[src/rtl/pvci2apb.sv]
// pvci2apb: PVCI target to APB master bridge.
// Each single 8-bit PVCI register access becomes one 32-bit APB transfer
// (IDLE -> SETUP -> ACCESS [wait states] -> RESP), and a one-cycle
// pvci_ack pulse reports completion back to the initiator.
// Optional build macro PVCI2APB_TIMEOUT_EN adds an ACCESS wait-state
// counter. When it reaches TIMEOUT_CYCLES, the transfer is aborted with
// pvci_rerror=1.
module pvci2apb #(
  parameter logic [31:0] APB_BASE       = 32'h0000_0000,
  parameter int unsigned ADDR_SHIFT     = 2,
  parameter int unsigned TIMEOUT_CYCLES = 255
) (
  input  logic        pclk,
  input  logic        preset,
  input  logic        pvci_valid,
  input  logic        pvci_rd,
  input  logic [7:0]  pvci_addr,
  input  logic [7:0]  pvci_wd,
  output logic        pvci_ack,
  output logic [7:0]  pvci_rdata,
  output logic        pvci_rerror,
  output logic [31:0] paddr,
  output logic        pwrite,
  output logic [31:0] pwdata,
  output logic        psel,
  output logic        penable,
  input  logic [31:0] prdata,
  input  logic        pready,
  input  logic        pslverr
);

  localparam logic [1:0] IDLE   = 2'd0;
  localparam logic [1:0] SETUP  = 2'd1;
  localparam logic [1:0] ACCESS = 2'd2;
  localparam logic [1:0] RESP   = 2'd3;

  logic [1:0] state;

`ifdef PVCI2APB_TIMEOUT_EN
  localparam int CNT_W = ($clog2(TIMEOUT_CYCLES + 1) > 8) ? $clog2(TIMEOUT_CYCLES + 1) : 8;
  localparam logic [CNT_W-1:0] CNT_LAST = CNT_W'(TIMEOUT_CYCLES - 1);
  logic [CNT_W-1:0] wait_cnt;
`endif

  // APB handshake and PVCI ack are decoded straight from the state register,
  // so an asynchronous reset drops them in the same instant as the state.
  always_comb begin
    psel     = (state == SETUP) || (state == ACCESS);
    penable  = (state == ACCESS);
    pvci_ack = (state == RESP);
  end

  // Transfer sequencer: captures the request in IDLE, runs the APB phases,
  // and registers read data and error status on completion.
  // NOTE: all state here is updated with non-blocking assignments so every
  // register samples values from before the clock edge.
  always_ff @(posedge pclk or posedge preset) begin
    if (preset) begin
      state       <= IDLE;
      paddr       <= '0;
      pwrite      <= 1'b0;
      pwdata      <= '0;
      pvci_rdata  <= '0;
      pvci_rerror <= 1'b0;
`ifdef PVCI2APB_TIMEOUT_EN
      wait_cnt    <= '0;
`endif
    end else begin
      case (state)
        IDLE: begin
          if (pvci_valid) begin
            paddr       <= APB_BASE | (32'(pvci_addr) << ADDR_SHIFT);
            pwrite      <= ~pvci_rd;
            pwdata      <= {24'b0, pvci_wd};
            pvci_rerror <= 1'b0;
            state       <= SETUP;
          end
        end
        SETUP: begin
`ifdef PVCI2APB_TIMEOUT_EN
          wait_cnt <= '0;
`endif
          state <= ACCESS;
        end
        ACCESS: begin
          if (pready) begin
            // Only the low byte reaches the initiator; slave errors still
            // deliver the read data.
            if (!pwrite) pvci_rdata <= prdata[7:0];
            pvci_rerror <= pslverr;
            state       <= RESP;
          end
`ifdef PVCI2APB_TIMEOUT_EN
          else if (wait_cnt == CNT_LAST) begin
            if (!pwrite) pvci_rdata <= 8'h00;
            pvci_rerror <= 1'b1;
            wait_cnt    <= wait_cnt + 1'b1;
            state       <= RESP;
          end else begin
            wait_cnt <= wait_cnt + 1'b1;
          end
`endif
        end
        default: begin
          state <= IDLE;
        end
      endcase
    end
  end

endmodule
[config.mk]
export PLATFORM = ihp-sg13g2
export DESIGN_NAME = pvci2apb
export DESIGN_NICKNAME = d
export VERILOG_FILES = /design/src/rtl/pvci2apb.sv
export SDC_FILE = /design/constraint.sdc
export NUM_CORES = 1
export LEC_CHECK = 0
export BUFFER_PORTS_ARGS = -buffer_cell sg13g2_buf_2
export CORE_ASPECT_RATIO = 0.75
export CORE_MARGIN = 30
export CORE_UTILIZATION = 40
export CTS_CLUSTER_DIAMETER = 200
export CTS_CLUSTER_SIZE = 8
export DETAILED_ROUTE_END_ITERATION = 7
export HOLD_SLACK_MARGIN = 0.03
export PLACE_DENSITY = 0.81
export SYNTH_ARGS = -nofsm -noshare
export SYNTH_HDL_FRONTEND = slang
export SYNTH_SLANG_ARGS = --single-unit
[constraint.sdc]
create_clock -name pclk -period 2.4 [get_ports pclk]
set_clock_uncertainty 0.05 [all_clocks]
set_input_delay 0.12 -clock pclk [delete_from_list [all_inputs] [get_ports pclk]]
set_output_delay 0.12 -clock pclk [all_outputs]
set_load 0.02 [all_outputs]
[ihp-sg13g2_excerpts/config.mk]
# Excerpt of ihp-sg13g2/config.mk
# A value set with ?= is a default, which the design's own settings replace.
export DONT_USE_CELLS += \
sg13g2_lgcp_1 \
sg13g2_sighold \
sg13g2_slgcp_1 \
sg13g2_dfrbp_2
export MIN_ROUTING_LAYER    ?= Metal2
export MAX_ROUTING_LAYER    ?= Metal5
[ihp-sg13g2_excerpts/tech.lef]
# Excerpt of ihp-sg13g2/lef/sg13g2_tech.lef
LAYER Metal1
  TYPE ROUTING ;
  DIRECTION HORIZONTAL ;
  PITCH 0.42 ;
  WIDTH 0.16 ;
END Metal1
LAYER Metal2
  TYPE ROUTING ;
  DIRECTION VERTICAL ;
  PITCH 0.48 ;
  WIDTH 0.20 ;
END Metal2
LAYER Metal3
  TYPE ROUTING ;
  DIRECTION HORIZONTAL ;
  PITCH 0.42 ;
  WIDTH 0.20 ;
END Metal3
LAYER Metal4
  TYPE ROUTING ;
  DIRECTION VERTICAL ;
  PITCH 0.48 ;
  WIDTH 0.20 ;
END Metal4
LAYER Metal5
  TYPE ROUTING ;
  DIRECTION HORIZONTAL ;
  PITCH 0.42 ;
  WIDTH 0.20 ;
END Metal5
# Excerpt of ihp-sg13g2/lef/sg13g2_stdcell.lef
SITE CoreSite
  CLASS CORE ;
  SIZE 0.48 BY 3.78 ;
END CoreSite
[ihp-sg13g2_excerpts/setRC.tcl]
# Excerpt of ihp-sg13g2/setRC.tcl
# kohm/um and pF/um, for estimates until the routed wires are extracted.
set_layer_rc -layer Metal2 -resistance 2.53519E-03 -capacitance 1.69121E-04
set_layer_rc -layer Metal3 -resistance 1.54329E-03 -capacitance 1.82832E-04
set_layer_rc -layer Metal4 -resistance 6.31424E-04 -capacitance 1.66454E-04
set_layer_rc -layer Metal5 -resistance 6.84051E-04 -capacitance 8.57431E-05
set_wire_rc -signal -resistance 2.07259E-03 -capacitance 1.73072E-04
set_wire_rc -clock -resistance 2.48603E-03 -capacitance 1.44812E-04
[ihp-sg13g2_excerpts/cells.lib]
/* Parts of the Liberty data used for synthesis and timing (excerpt, values as in the source).
   Cells: for some kinds of gate, the type with the most instances after synthesis of the first run.
   Some cells of the worst setup path after layout of the first run are included. Delay tables are
   given for some arcs of that path, cut to the rows and columns near its slews and loads. Of an
   arc's conditions, only those that set its delay on the path are kept. The other tables are
   samples, cut to their first index points. Everything else is left out. */
/* ihp-sg13g2/lib/sg13g2_stdcell_typ_1p20V_25C.lib */
library (sg13g2_stdcell_typ_1p20V_25C) {
  delay_model : table_lookup;
  capacitive_load_unit (1,pf);
  leakage_power_unit : "1pW";
  time_unit : "1ns";
  voltage_unit : "1V";
  nom_temperature : 25;
  nom_voltage : 1.2;
  operating_conditions (sg13g2_stdcell_typ_1p20V_25C) {
    process : 1;
    temperature : 25;
    voltage : 1.2;
  }
  lu_table_template (TIMING_DELAY_7x7ds1) {
    variable_1 : input_net_transition;
    variable_2 : total_output_net_capacitance;
  }
  power_lut_template (passive_POWER_7x1ds1) {
    variable_1 : input_transition_time;
  }
  cell (sg13g2_buf_1) {
    area : 7.2576;
    cell_leakage_power : 110.317;
    pin (X) {
      direction : "output";
      function : "A";
      timing () {
        related_pin : "A";
        timing_sense : positive_unate;
        timing_type : combinational;
        cell_rise (TIMING_DELAY_7x7ds1) {
          index_1 ("0.0186, 0.0966, 0.174");
          index_2 ("0.039, 0.0648");
          values ( \
            "0.158891, 0.230819", \
            "0.192875, 0.26469", \
            "0.214343, 0.286279" \
          );
        }
      }
    }
    pin (A) {
      direction : "input";
      capacitance : 0.00226339;
    }
  }
  cell (sg13g2_dfrbpq_1) {
    area : 48.9888;
    cell_leakage_power : 510.516;
    pin (Q) {
      direction : "output";
      function : "IQ";
      timing () {
        related_pin : "CLK";
        timing_sense : non_unate;
        timing_type : rising_edge;
        cell_rise (TIMING_DELAY_7x7ds1) {
          index_1 ("0.0186, 0.0966");
          index_2 ("0.001, 0.0234");
          values ( \
            "0.156312, 0.221556", \
            "0.193883, 0.259702" \
          );
        }
      }
    }
    pin (CLK) {
      direction : "input";
      capacitance : 0.00276968;
      internal_power () {
        rise_power (passive_POWER_7x1ds1) {
          index_1 ("0.0186, 0.0966");
          values ( \
            "0.0110468, 0.0106605" \
          );
        }
      }
    }
    pin (D) {
      direction : "input";
      capacitance : 0.00141962;
    }
    pin (RESET_B) {
      direction : "input";
      capacitance : 0.00508666;
    }
    ff (IQ,IQN) {
      clear : "RESET_B'";
      clocked_on : "CLK";
      next_state : "D";
    }
  }
  cell (sg13g2_inv_1) {
    area : 5.4432;
    cell_leakage_power : 63.0032;
    pin (Y) {
      direction : "output";
      function : "!(A)";
    }
    pin (A) {
      direction : "input";
      capacitance : 0.00286745;
    }
  }
  cell (sg13g2_inv_8) {
    area : 18.144;
    pin (Y) {
      direction : "output";
      function : "!(A)";
      timing () {
        related_pin : "A";
        timing_sense : negative_unate;
        timing_type : combinational;
        cell_fall (TIMING_DELAY_7x7ds1) {
          index_1 ("0.0966, 0.174");
          index_2 ("0.001, 0.1872, 0.312");
          values ( \
            "0.0310848, 0.117886, 0.155919", \
            "0.0387197, 0.151832, 0.196554" \
          );
        }
      }
    }
    pin (A) {
      direction : "input";
      capacitance : 0.0224507;
    }
  }
  cell (sg13g2_mux2_1) {
    area : 18.144;
    cell_leakage_power : 246.339;
    pin (X) {
      direction : "output";
      function : "(!S*A0)+(S*A1)";
      timing () {
        related_pin : "S";
        timing_sense : negative_unate;
        timing_type : combinational;
        when : "(A0 * !A1)";
        cell_fall (TIMING_DELAY_7x7ds1) {
          index_1 ("0.174, 0.3294, 0.6408");
          index_2 ("0.001, 0.0234, 0.039");
          values ( \
            "0.193266, 0.259153, 0.295551", \
            "0.223782, 0.289763, 0.326061", \
            "0.268417, 0.334422, 0.370815" \
          );
        }
      }
    }
    pin (A0) {
      direction : "input";
      capacitance : 0.00278055;
    }
    pin (A1) {
      direction : "input";
      capacitance : 0.00288461;
    }
    pin (S) {
      direction : "input";
      capacitance : 0.00505031;
    }
  }
  cell (sg13g2_nor4_2) {
    area : 21.7728;
    pin (Y) {
      direction : "output";
      function : "!(A+B+C+D)";
      timing () {
        related_pin : "A";
        timing_sense : negative_unate;
        timing_type : combinational;
        cell_rise (TIMING_DELAY_7x7ds1) {
          index_1 ("0.0186, 0.0966");
          index_2 ("0.0468, 0.078, 0.1296");
          values ( \
            "0.386114, 0.570494, 0.875226", \
            "0.41212, 0.597162, 0.9026" \
          );
        }
      }
    }
    pin (A) {
      direction : "input";
      capacitance : 0.00575888;
    }
    pin (B) {
      direction : "input";
      capacitance : 0.00571716;
    }
    pin (C) {
      direction : "input";
      capacitance : 0.00567206;
    }
    pin (D) {
      direction : "input";
      capacitance : 0.00553397;
    }
  }
}
# Use of the excerpt's cells after synthesis of the first run
[synth_cells_by_type]
columns = ["cell_type", "count", "total_area_um2"]
rows = [
  ["buf_1", 48, 348.4],
  ["dfrbpq_1", 28, 1371.7],
  ["mux2_1", 25, 453.6],
  ["inv_1", 4, 21.8],
  ["nor4_2", 1, 21.8],
  ["inv_8", 1, 18.1],
  ["other types (12)", 17, 230.4],
  ["total", 124, 2465.8],
]

# Slew, load and delay along the final worst setup path of the first run
# With extracted wires. A load is pins plus wire; the timer also models wire resistance, so a delay can differ from the table's value at that load.
[layout_path_start]
kind = "register -> register"
launch_clock_arrival_ns = 0.1898
[layout_arcs]
columns = ["cell_type", "arc", "edge_in_out", "input_wire_delay_ns", "in_slew_ns", "output_load_pF", "arc_delay_ns"]
rows = [
  ["dfrbpq_1", "CLK->Q", "rise->rise", 0.0000, 0.0475, 0.0227, 0.2336],
  ["buf_1", "A->X", "rise->rise", 0.0001, 0.0988, 0.0411, 0.1989],
  ["inv_8", "A->Y", "rise->fall", 0.0005, 0.1724, 0.0109, 0.0446],
  ["nor4_2", "A->Y", "fall->rise", 0.0001, 0.0328, 0.0517, 0.4196],
  ["mux2_1", "S->X", "rise->fall", 0.0006, 0.4749, 0.0057, 0.2584],
]
[layout_path_end]
arrival_ns = 1.3462
required_ns = 2.4254
slack_ns = 1.0792

==> summary.md, run 1 <==
| Metric | Value |
|---|---|
| Outcome | `finished, final reports clean` |
| Std cell rows | `17` |
| R2R setup slack | `about 1100 ps` |
| R2R Path Start | `state[1]$_DFFE_PP0P_` |
| Max VDD drop | `2500 µV` |
| Die ar. | `slightly below 20000 µm²` |
| Yosys warns | `1` |
| Pin count of the biggest net entering global routing | `9` |
| Vias in the first global route | `944` |
| Register area share after synthesis | `55.6%` |
| Placed cells | `184` |
| Nets | `245` |
| DP HPWL | `roughly 5.7 mm` |
| Mean Syn Cell Area | `about 20 µm²` |
| Ant diodes | `0` |
| Clock Path Buffers | `2` |
| Post-DR wirelength/cell | `about 34 µm` |
| Slew headroom | `81.1%` |
| Multiplexer share of the synthesized area | `18.4%` |
| Port Buf Inserts | `58` |
| H-tree Lvls | `2` |
| TritonCTS buffer count | `5` |
| Aggregate global-route resource usage | `4.30%` |
| DR DRC count | `0` |
| Synthesized instance count | `124` |
| Syn Std Cell Area | `2470 µm²` |
| Max-cap violation count | `0` |
| Yosys cell types | `18` |
| Placeable Area | `5800 µm²` |
| Final wirelength | `6.37 mm` |
| Skew-Pair Late Insertion Delay | `between 150 and 200 ps` |
| Place WS | `1060 ps` |
| Endpoints failing setup | `0` |
| Capture point of the worst reg-to-reg path | `pvci_rdata[3]$_DFFE_PP0P_` |
| GPL Wtd Cong | `0.574` |
| Pleak | `0.192 µW` |
| Share of cells above drive strength 1 | `between 30% and 40%` |
| RSZ-0062 raised after global routing | `false` |
| Pins over their fanout limit | `0` |
| Total power draw | `1870 µW` |
| DR vias/cell | `4.22` |
| Clock Sinks | `28` |
| CTS Root Cell | `buf_4` |
| Crit-path max FO | `8` |
| Worst setup path end | `pvci_rdata[3]$_DFFE_PP0P_` |
| Starting Density | `around 43%` |
| Post-synthesis simple-gate area fraction | `4.27%` |
| Area share of xor/xnor cells in the synthesized design | `1.18%` |
| Crit. Startpoint | `state[1]$_DFFE_PP0P_` |
| Worst-Margin Slew | `about 470 ps` |
| First-pass GRT wire length | `8.21 mm` |
| Leading cell type in the layout, fill and taps excluded | `buf_2` |
| Seq cells post-synth | `28` |
| Min Tclk post-route | `1320 ps` |
| Hold Worst Slack | `64.1 ps` |
| Clk pin slew, worst setup/hold paths | `approximately 50 ps` |
| Most frequent cells in the layout | `buf_2 (58), tielo (48), dfrbpq_1 (28)` |
| Critical setup path kind | `reg -> reg` |
| Die H | `128 µm` |
| 1st-pass router iterations | `4` |
| Clock tree from TritonCTS | `done` |
| CP required | `approximately 2400 ps` |
| Vias | `798` |
| Setup WS post-layout | `1080 ps` |
| Fmax achieved | `0.757 GHz` |
| Min-delay worst type | `in -> reg` |
| Tapcell count | `0` |
| Largest family of logic cells by synthesized area | `buffers and inverters` |
| CP endpoint kind | `flop` |
| Post-CTS Hold Fix Bufs | `0` |
| Synthesis-to-finish area growth | `22.0%` |
| CTS resizes | `0` |
| Post-DRT Antenna Nets | `0` |
| Setup_tns | `0 ps` |
| CP Launch Type | `flop` |
| Period utilization | `between 50% and 60%` |
| Final hold violations | `0` |
| Global route overflow | `0` |
| Die X | `151 µm` |
| I/O pin count | `around 130` |
| Post-Layout Cell Count | `189` |
| Complex-gate fraction of the synthesized area | `less than 1%` |
| Max Slew Vio Count | `0` |
| Data arrival time of the critical path | `1350 ps` |
| PD cells | `622 nW/µm²` |
| Worst reg-to-reg path cell count | `4` |
| Post-CTS Setup Bufs | `0` |
| Iter 0 DRT Violations | `25` |
| Initial antenna violation count | `0` |
-- synth_stat cells --
cell type	count	share of area [%]
buf_1	48	14
dfrbpq_1	28	56
mux2_1	25	18
inv_1	4	0.88
nand3_1	3	1.1
buf_8	2	1.9
nand2_1	2	0.59
xor2_1	2	1.2
a21oi_1	1	0.37
and2_1	1	0.37
buf_16	1	1.8
inv_8	1	0.74
nor2_1	1	0.29
nor2b_1	1	0.37
nor3_2	1	0.66
nor4_2	1	0.88
o21ai_1	1	0.37
tielo	1	0.29
-- critical path: stages (launching register included) --
cell	delay (ps)
dfrbpq_1	230
buf_1	200
inv_8	40
nor4_2	420
mux2_1	260
-- cell type report --
cell class | instances | area, µm²
repair buffers | 64 | 570
fillers | 318 | 2790
tie cells | 48 | 348
multi-input cells | 39 | 606
inverters | 5 | 39.9
flip-flops and latches | 28 | 1370
clock buffers | 5 | 72.6
-- worst min-delay path by stage --
stage | start | endpoint | slack [ps] | cells after the start
3_5_place_dp | pvci_rdata[1]$_DFFE_PP0P_ | pvci_rdata[1]$_DFFE_PP0P_ | 260 | 1
4_1_cts | pvci_addr[4] | paddr[6]$_DFFE_PP0P_ | 60 | 2
3_3_place_gp | paddr[2]$_DFFE_PP0P_ | paddr[2]$_DFFE_PP0P_ | 260 | 1
6_report | pvci_addr[7] | paddr[9]$_DFFE_PP0P_ | 60 | 2
2_1_floorplan | pready | state[0]$_DFFE_PP0P_ | 180 | 2
5_1_grt | pvci_addr[4] | paddr[6]$_DFFE_PP0P_ | 50 | 2
-- state kept, by name, summed over array words and instances, names as in the netlist --
| signal | flops |
|---|---|
| pwdata | 8 |
| state | 2 |
| pvci_rerror | 1 |
| pwrite | 1 |
| pvci_rdata | 8 |
| paddr | 8 |
-- layer usage --
metal	vias to the layer above	global-route usage (%)	share of wire, %	wire, µm
Metal1	461	-	-	-
Metal4	0	0	0.17	11
Metal5	-	0	0	0
Metal3	2	6.72	42	2650
Metal2	335	10.9	58	3700
-- power breakdown --
group          total (µW)  switching (µW)  internal, µW
Sequential           1040            85.6           951
Combinational         667             352           316
Clock                 168            90.7          77.1
Total                1870             528          1340
-- stage by stage --
stage               utilization [%]  cell area [µm²]
detailed placement             50.6             2940
finish                         51.9             3010
floorplan                         -             2810
global placement               50.6             2940
global route                   51.9             3010
CTS                            51.9             3010
-- kinds of logic (layout without fill, tap and decap cells) --
group,count (synthesis),in the layout
AND/OR/NAND/NOR,10,10
other,1,48
AO/OA/AOI/OAI,2,2
buffers and inverters,56,74
multiplexers,25,25
flip-flops,28,28
XOR/XNOR,2,2
(Power assumes the default switching activity.)
==> run 2, diff against run 1 <==
ABC_AREA = 1   (was not set)
CORE_UTILIZATION = 37   (was 40)
PLACE_DENSITY = 0.77   (was 0.81)
clock period = 1.1 ns   (was 2.4 ns; I/O delays follow)
==> run 2 against run 1 <==
Compared with the run above:
- global-route usage increased by 0.19 points
- register-to-register slack got worse by 910 ps
- design area increased by 18%
- sequential cell count unchanged
- non-clock buffer count increased by 32
- routed wire length increased by 14%
- area after synthesis increased by 7.2%
- largest cell class unchanged
==> summary.md, run 2 <==
| Metric | Value |
|---|---|
| Outcome | `finished, final reports clean` |
| Max VDD drop | `about 7600 µV` |
| Aggregate global-route resource usage | `under 10%` |
| Top cells by count, synth | `buf_1 (48), nand2_1 (37), dfrbpq_1 (28)` |
| Tapcell count | `0` |
| Metal2 wire length | `4.15 mm` |
| Post-synth top area share | `51.9%` |
| Post-DR wirelength/cell | `26.9 µm` |
| CTS Root Cell | `buf_4` |
| Metal4 wire length | `114 µm` |
| Min Tclk post-route | `929 ps` |
| Post-DRT Antenna Nets | `0` |
| Multi-input logic area | `608 µm²` |
| WL Metal3 | `2.98 mm` |
| Vias | `~1.2k` |
| Seq cells post-synth | `28` |
| Top layer in use | `Metal4` |
| Mean Syn Cell Area | `15.0 µm²` |
| Top FF cell, synth | `dfrbpq_1` |
| Register area share after synthesis | `about half` |
| Die ar. | `21000 µm²` |
| Worst-Margin Slew | `about 200 ps` |
| Period utilization | `84.5%` |
| Slew headroom | `92.2%` |
| TritonCTS buffer count | `5` |
| Crit-path max FO | `8` |
| Die H | `approximately 130 µm` |
| Pins over their fanout limit | `0` |
| Fmax achieved | `~1.1 GHz` |
| Post-DP Area | `3080 µm²` |
| Initial antenna violation count | `0` |
| Clock Path Buffers | `2` |
| Data arrival time of the critical path | `940 ps` |
| Final instance area | `between 3000 and 4000 µm²` |
| Sequential share of power | `55.7%` |
| Max stage delay on crit path | `250 ps` |
| Die X | `158 µm` |
| Most frequent cells in the layout | `buf_2 (58), tielo (48), nand2_1 (37)` |
| FF/Latch Area | `between 1000 and 1500 µm²` |
| Yosys warns | `1` |
| Sw Share | `a little under a third` |
| Syn Std Cell Area | `~2600 µm²` |
| CTS resizes | `0` |
| CP required | `1110 ps` |
| Synthesized instance count | `176` |
| Iter 0 DRT Violations | `39` |
| First-pass GRT wire length | `9.62 mm` |
| Most frequent cell after synthesis | `buf_1` |
| Max Slew Vio Count | `0` |
| Final hold violations | `0` |
| CP Launch Type | `flop` |
| Setup_tns | `0 ps` |
| Std cell rows | `19` |
| Net switching power | `1220 µW` |
| Logic pwr share | `35.0%` |
| Yosys cell types | `16` |
| Min-delay worst type | `in -> reg` |
| Placeable Area | `6960 µm²` |
| Nets | `between 300 and 400` |
| Pleak | `between 0.2 and 0.25 µW` |
| Max-cap violation count | `0` |
| DR vias/cell | `~4.3` |
| Ant diodes | `0` |
| Leading cell type in the layout, fill and taps excluded | `buf_2` |
| Top post-synthesis cells by area | `dfrbpq_1 (52%), buf_1 (13%), nand2_1 (10%)` |
| Power share of the clock group | `9.3%` |
| I/O pin count | `131` |
| CP endpoint kind | `flop` |
| Share of cells above drive strength 1 | `25.7%` |
| Clk pin slew, worst setup/hold paths | `50 ps` |
| Synth area leader | `dfrbpq_1` |
| 1st-pass router iterations | `4` |
| Critical setup path kind | `reg -> reg` |
| RSZ-0062 raised after global routing | `false` |
| Starting Density | `38.0%` |
| Critical path, cell by cell | `nor2_2 -> nand2_2 -> buf_1 -> o21ai_1` |
| Int Power | `2710 µW` |
| Endpoints failing setup | `0` |
| Port Buf Inserts | `58` |
| H-tree Lvls | `2` |
| Biggest regs | `paddr (8), pvci_rdata (8), pwdata (8)` |
| Number of fill cells | `roughly 410` |
| Synthesis-to-finish area growth | `34.8%` |
| Clock tree from TritonCTS | `done` |
| Global route overflow | `0` |
| Vias in the first global route | `1193` |
| DR DRC count | `0` |
| Final wirelength | `just over 7 mm` |
| Clock Sinks | `28` |
| Skew-Pair Late Insertion Delay | `190 ps` |
| PD cells | `~1100 nW/µm²` |
| CP max-delay cell | `dfrbpq_1` |
| GPL Wtd Cong | `0.563` |
| DP HPWL | `a little over 6 mm` |
| Pin count of the biggest net entering global routing | `9` |
==> run 2: cells by family after synthesis <==
logic type / share of synthesized area [%]
other cells: 0.275
compound gates: 5.83
flops: 51.9
xor+xnor: 1.10
buf+inv: 24.8
simple gates: 16.1
==> run 2: layout make-up <==
| cell class | instances | share of cell area, % |
|---|---|---|
| Inverter | 21 | 3.31 |
| Timing Repair Buffer | 96 | 29.3 |
| Sequential cell | 28 | 38.5 |
| Clock buffer | 5 | 2.04 |
| Tie cell | 48 | 9.78 |
| Multi-Input combinational cell | 71 | 17.1 |
==> run 2: power by group through the flow <==
stage	clock network, µW	logic [µW]	registers, µW
2_1_floorplan	0	724	2430
3_3_place_gp	0	1310	2200
3_5_place_dp	0	1330	2210
4_1_cts	380	1390	2190
5_1_grt	406	1520	2220
6_report	364	1380	2190
==> run 2: timing repair <==
action	in CTS	in global routing
endpoints found under the hold margin	25	0
hold buffers	25	0
setup buffers	0	0
==> run 2: worst paths after layout <==
kind | end | cells past startpoint | slack, ps | startpoint
max reg2reg | paddr[9]$_DFFE_PP0P_ | 4 | 170 | state[1]$_DFFE_PP0P_
min in group asynchronous | pvci_rdata[7]$_DFFE_PP0P_ | 2 | 140 | preset
min | state[0]$_DFFE_PP0P_ | 3 | 40 | pready
max in group asynchronous | paddr[9]$_DFFE_PP0P_ | 4 | 570 | preset
min reg2reg | pwdata[4]$_DFFE_PP0P_ | 2 | 240 | pwdata[4]$_DFFE_PP0P_
max | paddr[9]$_DFFE_PP0P_ | 4 | 170 | state[1]$_DFFE_PP0P_
==> run 2: per-layer routing <==
metal   global-route usage [%]  up-vias
Metal5                       0        -
Metal1                       -      656
Metal3                    6.90       18
Metal4                       0        0
Metal2                    11.5      487
==> run 2: per-stage QoR <==
step | hold WS [ps] | setup slack [ps] | cells | power (µW) | util (%)
2_1_floorplan | 85.9 | 304 | 223 | 3150 | -
5_1_grt | 52.4 | 77.2 | 269 | 4140 | 51.2
3_5_place_dp | 151 | 182 | 239 | 3550 | 44.3
3_3_place_gp | 150 | 201 | 239 | 3510 | 44.3
4_1_cts | 38.7 | 165 | 269 | 3970 | 51.2
6_report | 42.4 | 171 | 269 | 3930 | 51.2
==> run 2: critical path, delay by kind of cell, from the launching register on <==
family,cells,cell delay [ps]
buffers and inverters,1,170
DFF,1,250
and+or+nand+nor,2,210
AOI/OAI and AO/OA,1,110
==> run 3, diff against run 2 <==
CORE_UTILIZATION = 40   (was 37)
PLACE_DENSITY = 0.79   (was 0.77)
clock period = 0.9 ns   (was 1.1 ns; I/O delays follow)
==> run 3 against run 2 <==
Compared with the run above:
- critical path depth rose by 1
- power up 25%
- core utilization up 6.6 points
- worst setup slack worse by 130 ps
- count of clock-buffer cells in the layout unchanged
- sequential cell count stayed put
- non-clock buffer count is 8 higher
- design area up 3.2%
- critical path type is now in -> reg
==> summary.md, run 3 (synthesized netlist as in run 2, its figures left out) <==
| Metric | Value |
|---|---|
| PD cells | `~1300 nW/µm²` |
| Setup_tns | `0 ps` |
| DR DRC count | `0` |
| Crit-path max FO | `6` |
| Logic pwr share | `37.2%` |
| Ant diodes | `0` |
| Die X | `154 µm` |
| H-tree Lvls | `2` |
| CP required | `920 ps` |
| Vias in the first global route | `1276` |
| Post-DRT Antenna Nets | `0` |
| CP endpoint kind | `flop` |
| Final hold violations | `0` |
| Endpoints failing setup | `0` |
| Biggest regs | `paddr (8), pvci_rdata (8), pwdata (8)` |
| Fmax achieved | `approximately 1.2 GHz` |
| Max-cap violation count | `0` |
| Initial antenna violation count | `0` |
| Critical setup path kind | `in -> reg` |
| Iter 0 DRT Violations | `29` |
| Share of cells above drive strength 1 | `28.5%` |
| Clock Sinks | `28` |
| Max Slew Vio Count | `0` |
| CP Launch Type | `primary input` |
| Vias | `1170` |
| Die H | `130 µm` |
| Net switching power | `1510 µW` |
| Tapcell count | `0` |
| Skew-Pair Late Insertion Delay | `190 ps` |
| Most frequent cells in the layout | `buf_2 (65), tielo (48), nand2_1 (37)` |
| Min Tclk post-route | `approximately 860 ps` |
| Nets | `333` |
| Clock Path Buffers | `2` |
| DR vias/cell | `~4.2` |
| 1st-pass router iterations | `4` |
| Global route overflow | `0` |
| Int Power | `approximately 3400 µW` |
| Clk pin slew, worst setup/hold paths | `50 ps` |
| First-pass GRT wire length | `10.2 mm` |
| Leading cell type in the layout, fill and taps excluded | `buf_2` |
| Port Buf Inserts | `58` |
| Period utilization | `95.3%` |
| Clock tree from TritonCTS | `done` |
| Pin count of the biggest net entering global routing | `9` |
| Final wirelength | `7.54 mm` |
| Pleak | `0.192 µW` |
| Outcome | `finished, final reports clean` |
| Placeable Area | `6370 µm²` |
| Power share of the clock group | `approximately 8.8%` |
| Worst-Margin Slew | `between 150 and 200 ps` |
| Starting Density | `41.5%` |
| Post-DP Area | `3150 µm²` |
| Multi-input logic area | `608 µm²` |
| Synthesis-to-finish area growth | `39.1%` |
| FF/Latch Area | `1370 µm²` |
| Aggregate global-route resource usage | `4.87%` |
| Number of fill cells | `357` |
| CTS Root Cell | `buf_4` |
| Post-DR wirelength/cell | `roughly 27 µm` |
| DP HPWL | `6.16 mm` |
| Min-delay worst type | `in -> reg` |
| Slew headroom | `92.1%` |
| Sw Share | `slightly above 30%` |
| Final instance area | `3680 µm²` |
| Sequential share of power | `53.9%` |
| Die ar. | `20100 µm²` |
| Pins over their fanout limit | `0` |
| TritonCTS buffer count | `5` |
| GPL Wtd Cong | `roughly 0.56` |
| I/O pin count | `131` |
| RSZ-0062 raised after global routing | `false` |
| Std cell rows | `18` |
| Max VDD drop | `18500 µV` |
| Data arrival time of the critical path | `just under 900 ps` |
[run 3: final cells by class]
type / instances / share of cell area (%)
sequential: 28 / 37.3
timing repair buffer: 104 / 31.5
multi-input combinational: 71 / 16.5
tie: 48 / 9.47
inverter: 21 / 3.21
clock buffer: 5 / 1.97
[run 3: through the flow]
step | setup slack [ps] | power, µW | std cells | hold slack, ps | util (%)
final | 42.7 | 4930 | 277 | 56.8 | 57.7
after global routing | 4.06 | 5220 | 277 | 41.0 | 57.7
after CTS | 25.3 | 4950 | 274 | 45.4 | 57.4
after detailed placement | 7.39 | 4430 | 243 | 154 | 49.5
after global placement | 64.2 | 4370 | 243 | 140 | 49.5
after floorplan | 114 | 3850 | 223 | 75.9 | -
[run 3: final timing paths]
check / startpoint / to / slack [ps] / cells after the start
setup / recovery: pready / pvci_rdata[4]$_DFFE_PP0P_ / 40 / 5
hold reg to reg: pvci_rdata[5]$_DFFE_PP0P_ / pvci_rdata[5]$_DFFE_PP0P_ / 240 / 2
max in group asynchronous: preset / paddr[8]$_DFFE_PP0P_ / 420 / 4
min in group asynchronous: preset / pwdata[4]$_DFFE_PP0P_ / 160 / 2
hold / removal: pslverr / pvci_rerror$_DFFE_PP0P_ / 60 / 4
setup reg to reg: state[1]$_DFFE_PP0P_ / pvci_rerror$_DFFE_PP0P_ / 60 / 6
[run 3: what timing repair did]
item                                    CTS  global route
setup buffers                             0             3
endpoints found under the hold margin    25             0
resized for setup                         2             2
endpoints found under the setup margin    2             3
pin swaps                                 0             1
hold buffers                             26             0
[run 3: critical path: stages]
cell	delay [ps]
dlygate4sd3_1	360
buf_2	110
buf_1	130
nand4_1	160
nand2_1	70
[run 3: routing by layer]
layer	routed length (µm)	global-route usage (%)	part of all wire, %	vias to the layer above
Metal1	-	-	-	672
Metal2	4400	12.4	58	490
Metal3	3110	7.62	41	8
Metal4	21	0	0.28	0
Metal5	0	0	0	-
[run 3: power groups by stage]
stage / Sequential (µW) / Combinational (µW) / Clock, µW
after floorplan: 2970 / 885 / 0
after global placement: 2670 / 1700 / 0
after detailed placement: 2680 / 1750 / 0
after CTS: 2670 / 1820 / 453
after global routing: 2700 / 2030 / 492
final: 2660 / 1840 / 435
